## src/rtl/video_out_fetch.sv

```systemverilog
// Frame fetch engine: reads a frame over Wishbone in bursts and streams the words into a pixel FIFO.
// Optional VIDEO_OUT_FETCH_ERR_EN: ERR_I aborts a burst, which is retried from the faulting word.
module video_out_fetch #(
   parameter int unsigned FRAME_WORDS = 76800,
   parameter int unsigned BURST       = 8
) (
   input  logic        clk,
   input  logic        rst,
   input  logic [31:0] wb_reg_data,
   input  logic [31:0] wb_reg_ctr,
   input  logic [7:0]  fifo_free,
   output logic        fifo_wr,
   output logic [31:0] fifo_data,
   output logic        interrupt,
   output logic        p_wb_STB_O,
   output logic        p_wb_CYC_O,
   output logic        p_wb_LOCK_O,
   output logic [3:0]  p_wb_SEL_O,
   output logic        p_wb_WE_O,
   output logic [31:0] p_wb_ADR_O,
   input  logic [31:0] p_wb_DAT_I,
   input  logic        p_wb_ACK_I,
   input  logic        p_wb_ERR_I
);

   localparam int unsigned RemW  = ($clog2(FRAME_WORDS + 1) > 17) ? $clog2(FRAME_WORDS + 1) : 17;
   localparam int unsigned BeatW = $clog2(BURST + 1);

   typedef enum logic [1:0] {StIdle, StWaitSpace, StBurst, StEndFrame} state_e;

   state_e           state_q;
   logic [31:0]      base_q;
   logic [31:0]      addr_q;
   logic [RemW-1:0]  remaining_q;
   logic [BeatW-1:0] beats_q;

   logic             run;
   logic             space_ok;
   logic             start_frame;
   logic             err_abort;
   logic [BeatW-1:0] burst_len;

   assign run       = wb_reg_ctr[0];
   assign space_ok  = 32'(fifo_free) >= BURST;
   assign burst_len = (32'(remaining_q) < BURST) ? remaining_q[BeatW-1:0] : BeatW'(BURST);

   // A new frame starts from IDLE or straight out of END_FRAME while run is held.
   assign start_frame = run && ((state_q == StIdle) || (state_q == StEndFrame));

`ifdef VIDEO_OUT_FETCH_ERR_EN
   assign err_abort = p_wb_ERR_I;
`else
   assign err_abort = 1'b0;
   logic unused_err;
   assign unused_err = p_wb_ERR_I;
`endif

   // The base register only records where the current frame began.
   logic unused_sigs;
   assign unused_sigs = ^{wb_reg_ctr[31:1], base_q};

   always_ff @(posedge clk or posedge rst) begin
      if (rst) begin
         state_q     <= StIdle;
         base_q      <= 32'd0;
         addr_q      <= 32'd0;
         remaining_q <= '0;
         beats_q     <= '0;
         fifo_wr     <= 1'b0;
         fifo_data   <= 32'd0;
         interrupt   <= 1'b0;
         p_wb_CYC_O  <= 1'b0;
         p_wb_STB_O  <= 1'b0;
         p_wb_LOCK_O <= 1'b0;
         p_wb_SEL_O  <= 4'h0;
         p_wb_WE_O   <= 1'b0;
         p_wb_ADR_O  <= 32'd0;
      end else begin
         fifo_wr   <= 1'b0;
         interrupt <= 1'b0;

         if (start_frame) begin
            base_q      <= wb_reg_data;
            addr_q      <= wb_reg_data;
            remaining_q <= RemW'(FRAME_WORDS);
         end

         unique case (state_q)
            StIdle, StEndFrame: begin
               state_q <= run ? StWaitSpace : StIdle;
            end

            StWaitSpace: begin
               if (!run) begin
                  state_q <= StIdle;
               end else if (space_ok) begin
                  state_q     <= StBurst;
                  beats_q     <= burst_len;
                  p_wb_CYC_O  <= 1'b1;
                  p_wb_STB_O  <= 1'b1;
                  p_wb_LOCK_O <= 1'b1;
                  p_wb_SEL_O  <= 4'hF;
                  p_wb_ADR_O  <= addr_q;
               end
            end

            StBurst: begin
               if (err_abort) begin
                  // Unacknowledged word stays pending; address and count are untouched.
                  state_q     <= StWaitSpace;
                  p_wb_CYC_O  <= 1'b0;
                  p_wb_STB_O  <= 1'b0;
                  p_wb_LOCK_O <= 1'b0;
                  p_wb_SEL_O  <= 4'h0;
               end else if (p_wb_ACK_I) begin
                  fifo_wr     <= 1'b1;
                  fifo_data   <= p_wb_DAT_I;
                  addr_q      <= addr_q + 32'd4;
                  p_wb_ADR_O  <= addr_q + 32'd4;
                  remaining_q <= remaining_q - RemW'(1);
                  beats_q     <= beats_q - BeatW'(1);
                  if (beats_q == BeatW'(1)) begin
                     p_wb_CYC_O  <= 1'b0;
                     p_wb_STB_O  <= 1'b0;
                     p_wb_LOCK_O <= 1'b0;
                     p_wb_SEL_O  <= 4'h0;
                     if (remaining_q == RemW'(1)) begin
                        state_q   <= StEndFrame;
                        interrupt <= 1'b1;
                     end else begin
                        state_q <= run ? StWaitSpace : StIdle;
                     end
                  end
               end
            end

            default: state_q <= StIdle;
         endcase
      end
   end

endmodule

```

## config.mk

```make
export PLATFORM = ihp-sg13g2
export DESIGN_NAME = video_out_fetch
export DESIGN_NICKNAME = d
export VERILOG_FILES = /design/src/rtl/video_out_fetch.sv
export SDC_FILE = /design/constraint.sdc
export NUM_CORES = 1
export LEC_CHECK = 0
export BUFFER_PORTS_ARGS = -buffer_cell sg13g2_buf_4
export CORE_UTILIZATION = 30
export DETAILED_ROUTE_END_ITERATION = 10
export SLEW_MARGIN = 20
export SYNTH_ARGS = -nofsm -noshare
export SYNTH_HDL_FRONTEND = slang
export SYNTH_SLANG_ARGS = --single-unit
```

## constraint.sdc

```tcl
create_clock -name clk -period 3.4 [get_ports clk]
set_input_delay 0.34 -clock clk [delete_from_list [all_inputs] [get_ports clk]]
set_output_delay 0.34 -clock clk [all_outputs]
set_load 0.005 [all_outputs]
```

## ihp-sg13g2_excerpts/config.mk

```make
# From ihp-sg13g2/config.mk (excerpt)
# The design's config.mk overrides what is set with ?=.
export DONT_USE_CELLS += \
sg13g2_lgcp_1 \
sg13g2_sighold \
sg13g2_slgcp_1 \
sg13g2_dfrbp_2
export IO_PLACER_V ?= Metal2
export IO_PLACER_H ?= Metal3
export MIN_ROUTING_LAYER    ?= Metal2
export MAX_ROUTING_LAYER    ?= Metal5
```

## ihp-sg13g2_excerpts/tech.lef

```lef
# From ihp-sg13g2/lef/sg13g2_tech.lef (excerpt)
LAYER Metal1
  TYPE ROUTING ;
  DIRECTION HORIZONTAL ;
  PITCH 0.42 ;
  WIDTH 0.16 ;
END Metal1
LAYER Metal2
  TYPE ROUTING ;
  DIRECTION VERTICAL ;
  PITCH 0.48 ;
  WIDTH 0.20 ;
END Metal2
LAYER Metal3
  TYPE ROUTING ;
  DIRECTION HORIZONTAL ;
  PITCH 0.42 ;
  WIDTH 0.20 ;
END Metal3
LAYER Metal4
  TYPE ROUTING ;
  DIRECTION VERTICAL ;
  PITCH 0.48 ;
  WIDTH 0.20 ;
END Metal4
LAYER Metal5
  TYPE ROUTING ;
  DIRECTION HORIZONTAL ;
  PITCH 0.42 ;
  WIDTH 0.20 ;
END Metal5
# From ihp-sg13g2/lef/sg13g2_stdcell.lef (excerpt)
SITE CoreSite
  CLASS CORE ;
  SIZE 0.48 BY 3.78 ;
END CoreSite
```

## ihp-sg13g2_excerpts/setRC.tcl

```tcl
# From ihp-sg13g2/setRC.tcl (excerpt)
# Resistance in kohm and capacitance in pF, per um of wire. Final timing uses extracted values instead.
set_layer_rc -layer Metal2 -resistance 2.53519E-03 -capacitance 1.69121E-04
set_layer_rc -layer Metal3 -resistance 1.54329E-03 -capacitance 1.82832E-04
set_layer_rc -layer Metal4 -resistance 6.31424E-04 -capacitance 1.66454E-04
set_layer_rc -layer Metal5 -resistance 6.84051E-04 -capacitance 8.57431E-05
set_wire_rc -signal -resistance 2.07259E-03 -capacitance 1.73072E-04
set_wire_rc -clock -resistance 2.48603E-03 -capacitance 1.44812E-04
```

## ihp-sg13g2_excerpts/cells.lib

```liberty
/* An excerpt, not the whole library; the values are those that the flow read. It holds, for a
   selection of cell families, the type with the most total area after synthesis. It also covers
   part of the worst setup path after synthesis. Some of that path's arcs have their delay table, in
   full. Everything else is left out. */
/* ihp-sg13g2/lib/sg13g2_stdcell_typ_1p20V_25C.lib */
library (sg13g2_stdcell_typ_1p20V_25C) {
  delay_model : table_lookup;
  capacitive_load_unit (1,pf);
  leakage_power_unit : "1pW";
  time_unit : "1ns";
  voltage_unit : "1V";
  nom_temperature : 25;
  nom_voltage : 1.2;
  operating_conditions (sg13g2_stdcell_typ_1p20V_25C) {
    process : 1;
    temperature : 25;
    voltage : 1.2;
  }
  lu_table_template (TIMING_DELAY_7x7ds1) {
    variable_1 : input_net_transition;
    variable_2 : total_output_net_capacitance;
  }
  cell (sg13g2_buf_2) {
    area : 9.072;
    pin (X) {
      direction : "output";
      function : "A";
      max_capacitance : 0.6;
      timing () {
        related_pin : "A";
        timing_sense : positive_unate;
        timing_type : combinational;
        cell_rise (TIMING_DELAY_7x7ds1) {
          index_1 ("0.0186, 0.0966, 0.174, 0.3294, 0.6408, 1.263, 2.5074");
          index_2 ("0.001, 0.0468, 0.078, 0.1296, 0.216, 0.36, 0.6");
          values ( \
            "0.0560683, 0.126202, 0.169967, 0.241918, 0.362315, 0.562233, 0.895548", \
            "0.0935084, 0.164723, 0.20844, 0.280341, 0.400506, 0.601202, 0.934418", \
            "0.117733, 0.190429, 0.234213, 0.306203, 0.42641, 0.626761, 0.960431", \
            "0.152792, 0.229717, 0.272788, 0.344359, 0.46425, 0.664215, 0.997503", \
            "0.200937, 0.287749, 0.330368, 0.401223, 0.520785, 0.719891, 1.05289", \
            "0.26609, 0.368462, 0.411913, 0.48229, 0.601108, 0.800279, 1.13212", \
            "0.354724, 0.48041, 0.528316, 0.600564, 0.719995, 0.917843, 1.24889" \
          );
        }
      }
    }
    pin (A) {
      direction : "input";
      capacitance : 0.00261926;
      rise_capacitance : 0.002663;
      fall_capacitance : 0.00257552;
    }
  }
  cell (sg13g2_dfrbpq_1) {
    area : 48.9888;
    cell_leakage_power : 510.516;
    pin (Q) {
      direction : "output";
      function : "IQ";
      max_capacitance : 0.3;
    }
    pin (CLK) {
      direction : "input";
      capacitance : 0.00276968;
      rise_capacitance : 0.00296935;
      fall_capacitance : 0.00253673;
    }
    pin (D) {
      direction : "input";
      capacitance : 0.00141962;
      rise_capacitance : 0.00140953;
      fall_capacitance : 0.00142972;
    }
    pin (RESET_B) {
      direction : "input";
      capacitance : 0.00508666;
      rise_capacitance : 0.00509659;
      fall_capacitance : 0.00507838;
    }
    ff (IQ,IQN) {
      clear : "RESET_B'";
      clocked_on : "CLK";
      next_state : "D";
    }
  }
  cell (sg13g2_mux2_1) {
    area : 18.144;
    cell_leakage_power : 246.339;
    pin (X) {
      direction : "output";
      function : "(!S*A0)+(S*A1)";
      max_capacitance : 0.3;
    }
    pin (A0) {
      direction : "input";
      capacitance : 0.00278055;
      rise_capacitance : 0.00282301;
      fall_capacitance : 0.00273808;
    }
    pin (A1) {
      direction : "input";
      capacitance : 0.00288461;
      rise_capacitance : 0.0029269;
      fall_capacitance : 0.00284232;
    }
    pin (S) {
      direction : "input";
      capacitance : 0.00505031;
      rise_capacitance : 0.00509659;
      fall_capacitance : 0.00500403;
    }
  }
  cell (sg13g2_nand2_1) {
    area : 7.2576;
    cell_leakage_power : 81.2456;
    pin (Y) {
      direction : "output";
      function : "!(A*B)";
      max_capacitance : 0.3;
    }
    pin (A) {
      direction : "input";
      capacitance : 0.00288593;
      rise_capacitance : 0.00292764;
      fall_capacitance : 0.00284422;
    }
    pin (B) {
      direction : "input";
      capacitance : 0.00297812;
      rise_capacitance : 0.00309603;
      fall_capacitance : 0.0028602;
    }
  }
  cell (sg13g2_nor4_1) {
    area : 10.8864;
    pin (Y) {
      direction : "output";
      function : "!(A+B+C+D)";
      max_capacitance : 0.3;
      timing () {
        related_pin : "A";
        timing_sense : negative_unate;
        timing_type : combinational;
        cell_rise (TIMING_DELAY_7x7ds1) {
          index_1 ("0.0186, 0.0966, 0.174, 0.3294, 0.6408, 1.263, 2.5074");
          index_2 ("0.001, 0.0234, 0.039, 0.0648, 0.108, 0.18, 0.3");
          values ( \
            "0.11587, 0.382602, 0.56597, 0.868755, 1.37557, 2.22015, 3.62772", \
            "0.141161, 0.408673, 0.592505, 0.895954, 1.40331, 2.24826, 3.6561", \
            "0.158012, 0.427982, 0.612178, 0.915749, 1.42368, 2.26837, 3.67606", \
            "0.18102, 0.462158, 0.646941, 0.950795, 1.46273, 2.30383, 3.71338", \
            "0.208862, 0.519243, 0.710474, 1.01744, 1.52613, 2.37165, 3.78028", \
            "0.236476, 0.607658, 0.814623, 1.13724, 1.65633, 2.50466, 3.91235", \
            "0.267911, 0.735866, 0.97832, 1.33281, 1.88841, 2.76148, 4.1777" \
          );
        }
      }
    }
    pin (A) {
      direction : "input";
      capacitance : 0.00298675;
      rise_capacitance : 0.0029524;
      fall_capacitance : 0.00302109;
    }
    pin (B) {
      direction : "input";
      capacitance : 0.003003;
      rise_capacitance : 0.00299387;
      fall_capacitance : 0.00301212;
    }
    pin (C) {
      direction : "input";
      capacitance : 0.00297233;
      rise_capacitance : 0.00298617;
      fall_capacitance : 0.00295848;
    }
    pin (D) {
      direction : "input";
      capacitance : 0.00283259;
      rise_capacitance : 0.00292446;
      fall_capacitance : 0.00274073;
    }
  }
  cell (sg13g2_o21ai_1) {
    area : 9.072;
    cell_leakage_power : 126.64;
    pin (Y) {
      direction : "output";
      function : "!((A1+A2)*B1)";
      max_capacitance : 0.3;
      timing () {
        related_pin : "A1";
        timing_sense : negative_unate;
        timing_type : combinational;
        cell_fall (TIMING_DELAY_7x7ds1) {
          index_1 ("0.0186, 0.0966, 0.174, 0.3294, 0.6408, 1.263, 2.5074");
          index_2 ("0.001, 0.0234, 0.039, 0.0648, 0.108, 0.18, 0.3");
          values ( \
            "0.0463427, 0.141384, 0.206096, 0.312835, 0.491527, 0.788969, 1.28459", \
            "0.0732122, 0.176555, 0.241735, 0.348663, 0.527427, 0.824863, 1.32033", \
            "0.089886, 0.206298, 0.274053, 0.382101, 0.560917, 0.858647, 1.35448", \
            "0.11147, 0.254549, 0.329951, 0.444608, 0.626838, 0.925009, 1.42063", \
            "0.137592, 0.328458, 0.419869, 0.550991, 0.749079, 1.05726, 1.55546", \
            "0.166737, 0.433131, 0.552685, 0.716619, 0.949946, 1.29328, 1.81636", \
            "0.199399, 0.565233, 0.732938, 0.954609, 1.25187, 1.66783, 2.264" \
          );
        }
      }
    }
    pin (A1) {
      direction : "input";
      capacitance : 0.00337155;
      rise_capacitance : 0.00346418;
      fall_capacitance : 0.00327892;
    }
    pin (A2) {
      direction : "input";
      capacitance : 0.0033406;
      rise_capacitance : 0.00352754;
      fall_capacitance : 0.00315366;
    }
    pin (B1) {
      direction : "input";
      capacitance : 0.00320963;
      rise_capacitance : 0.00329962;
      fall_capacitance : 0.00311964;
    }
  }
}
```

* Cells and area after synthesis, for the excerpt's cell types *
cells by type
  cell type         number  area of all instances (um^2)
  dfrbpq_1          122     5976.6
  mux2_1            42      762.0
  o21ai_1           67      607.8
  nand2_1           71      515.3
  buf_2             23      208.7
  nor4_1            11      119.8
  other types (28)  329     3250.7
  total             665     11440.9

* Slew, load and delay along the worst setup path after synthesis *
No wires, ideal clock.

start of the path
  path type = input port to flip-flop
  arrival at the input port = 0.3400 ns

arc by arc
  cell type  timing arc  transitions   input transition (ns)  fanout  output load (pF)  cell delay (ns)
  nor4_1     A to Y      fall to rise  0.0000                 2       0.0062            0.1716
  a21oi_1    A2 to Y     rise to fall  0.1642                 7       0.0184            0.1780
  nor2_1     B to Y      fall to rise  0.1357                 1       0.0027            0.0761
  buf_2      A to X      rise to rise  0.0626                 6       0.0144            0.0979
  buf_2      A to X      rise to rise  0.0425                 10      0.0352            0.1202
  buf_2      A to X      rise to rise  0.0819                 10      0.0346            0.1386
  o21ai_1    A1 to Y     rise to fall  0.0815                 1       0.0014            0.0700

at the end point
  arrival time = 1.1923 ns
  required time = 3.2766 ns
  path slack = 2.0843 ns

==> impl_metrics.tcl <==
set metrics [dict create \
    ctsResizeCount 0 \
    grt_pass1_wl_um 37840 \
    critical_path.max_fanout 8 \
    drt_first_pass_iters 4 \
    end_kind "flop" \
    min_path_type "in -> reg" \
    wirelength_metal2_um 11910 \
    max_freq_mhz 550.7 \
    clock_latency_ps 370 \
    yosys.area.top_type "dfrbpq_1" \
    drv_slew 0 \
    maxCapViolCount 0 \
    syn_to_final_growth_pct 30.23 \
    die_h_um 230.3 \
    synth_top_area_share 0.5224 \
    yosysSeqAreaShare 0.5224 \
    synth-seq-cells 122 \
    dr_wl_metal3_um 12830 \
    p_per_area_nw_per_um2 457.6 \
    power.ir.vdd_worst_mv 5.802 \
    outcome "finished, violations left" \
    antenna_found_initial 0 \
    wl_um 25280 \
    start_util 0.3045 \
    rsz0062_at_grt "false" \
    cp.required_ps 3630 \
    yosys-top-cells-area "dfrbpq_1 (52%), mux2_1 (6.7%), o21ai_1 (5.3%)" \
    setup_viol 0 \
    violations "max-fanout violations" \
    rows 51 \
    grt_overflow 0 \
    highest_layer "Metal5" \
    synth_cell_types 34 \
    routabilityCongestion 0.5219 \
    fin_setup_tns_ps 0 \
    diodes 0 \
    mostFrequentLayoutCells "buf_4 (145), dfrbpq_1 (122), nand2_1 (71), o21ai_1 (67), buf_1 (60)" \
    hold_violations 0 \
    wl_per_cell_um 29.60 \
    grt_pass1_vias 5503 \
    syn-cell-area_um2 11440 \
    layout_commonest_cell "buf_4" \
    vias 5372 \
    worstPathArrival_ps 2050 \
    first_iter_violations 213 \
    drv_fanout 1 \
    power.leakage_nw 1526 \
    timing.final.crit_share 0.5340 \
    cts.sinks 122 \
    h-tree-depth 5 \
    rrSetupSlack_ps 1580 \
    hpwl_um 19370 \
    die_x_um 230.3 \
    worstMarginPinSlew_ps 570.9 \
    n_tap_cell 0 \
    num_io_pins 182 \
    critPathLaunchType "flop" \
    worst-setup-path-type "reg -> reg" \
    route.detailed.drc 0 \
    track_usage 0.06254 \
    synth_nets 773 \
    die-area_um2 53030 \
    cts_buffers 49 \
    postCtsHoldBufs 0 \
    tritoncts "done" \
    grt_max_degree 17 \
    dr_wl_metal4_um 521 \
    cts_setup_buffers 0 \
    place.port_buffers 145 \
    cts_root_buf "buf_8" \
    core_area_um2 37570 \
    fin_skew_ps 16.56 \
    syn_avg_cell_area_um2 17.21 \
    ys.warnings.count 1 \
    relSlewSlack 0.7723 \
    drive_above_1_share 0.2342 \
    fin_nets 958 \
    clkTransAtPathRegs_ps 20 \
    synthCells 665 \
    p_total_w 0.006818 \
    drtAntennaViolNets 0 \
    final.min_clock_period_ps 1816 \
    viasPerCell 6.290 \
    cts.path.max_buffers 3 \
]
==> cells in the mapped netlist <==
cell type and count:
a21o_1 9, a21oi_1 18, a221oi_1 5, a22oi_1 19
and2_1 7, and3_1 3, and4_1 6, buf_1 45
buf_16 1, buf_2 23, buf_4 1, buf_8 1
dfrbpq_1 122, inv_1 21, mux2_1 42, nand2_1 71
nand2b_1 5, nand3_1 47, nand3b_1 8, nand4_1 18
nor2_1 39, nor2b_1 5, nor3_1 25, nor3_2 2
nor4_1 11, nor4_2 3, o21ai_1 67, or2_1 4
or3_1 5, or4_1 1, or4_2 1, tielo 1
xnor2_1 19, xor2_1 10
==> stage by stage <==
step	cells	setup WS (ps)	hold WS [ps]	util	area, um^2
floorplan	665	763.3	267.7	-	11440
global placement	799	1304	275.2	0.3557	13360
detailed placement	799	1285	279.1	0.3557	13360
CTS	854	1579	140.8	0.3966	14900
global route	854	1452	94.64	0.3966	14900
finish	854	1584	160.1	0.3966	14900
==> sequential cells by signal (all words and copies together) (netlist names) <==
register / count
interrupt: 1
beats_q: 4
fifo_data: 32
p_wb_SEL_O: 1
remaining_q: 17
addr_q: 32
state_q: 2
fifo_wr: 1
p_wb_ADR_O: 32
==> worst max-delay path, cell delays in order (launching register included) <==
cell and delay (ps):
dfrbpq_1 250, and4_1 260, nand4_1 510, nor2_1 400
nand3b_1 190, nand3_1 70
==> cell type report <==
type	instances	area, um^2
Sequential cell	122	5977
Multi-Input combinational cell	450	4725
Inverter	21	114.3
Tie cell	1	7.258
Fill cell	2328	22670
Clock inverter	6	32.66
Timing Repair Buffer	205	2540
Clock buffer	49	1504
==> where the power goes <==
part           internal, W  switching, W  total, W
Clock              0.00140      0.000555   0.00195
Combinational     0.000906      0.000794   0.00170
Sequential         0.00282      0.000346   0.00316
==> metal layers <==
metal,track usage,vias to the layer above
Metal2,0.1409,2474
Metal1,-,2799
Metal4,0,2
Metal5,0,-
Metal3,0.1116,97
==> cells by family (layout without fill, tap and decap cells) <==
family                 count (synthesis)  after routing  synth area share
buffers and inverters                 92            281           0.06407
AND/OR/NAND/NOR                      261            261            0.2078
AO/OA/AOI/OAI                        118            118            0.1018
multiplexers                          42             42           0.06661
flip-flops                           122            122            0.5224
other                                  1              1         0.0006344
XOR/XNOR                              29             29           0.03679
==> worst paths after layout <==
path / start / to / cells past startpoint
worst max-delay path: addr_q[3] / addr_q[29] / 5
worst min-delay path: wb_reg_data[26] / addr_q[26] / 3
worst max register to register: addr_q[3] / addr_q[29] / 5
worst min register to register: p_wb_ADR_O[19] / p_wb_ADR_O[19] / 2
max in group asynchronous: rst / remaining_q[1] / 6
min in group asynchronous: rst / fifo_data[10] / 2
No activity file was read; power rests on OpenSTA's default activity.
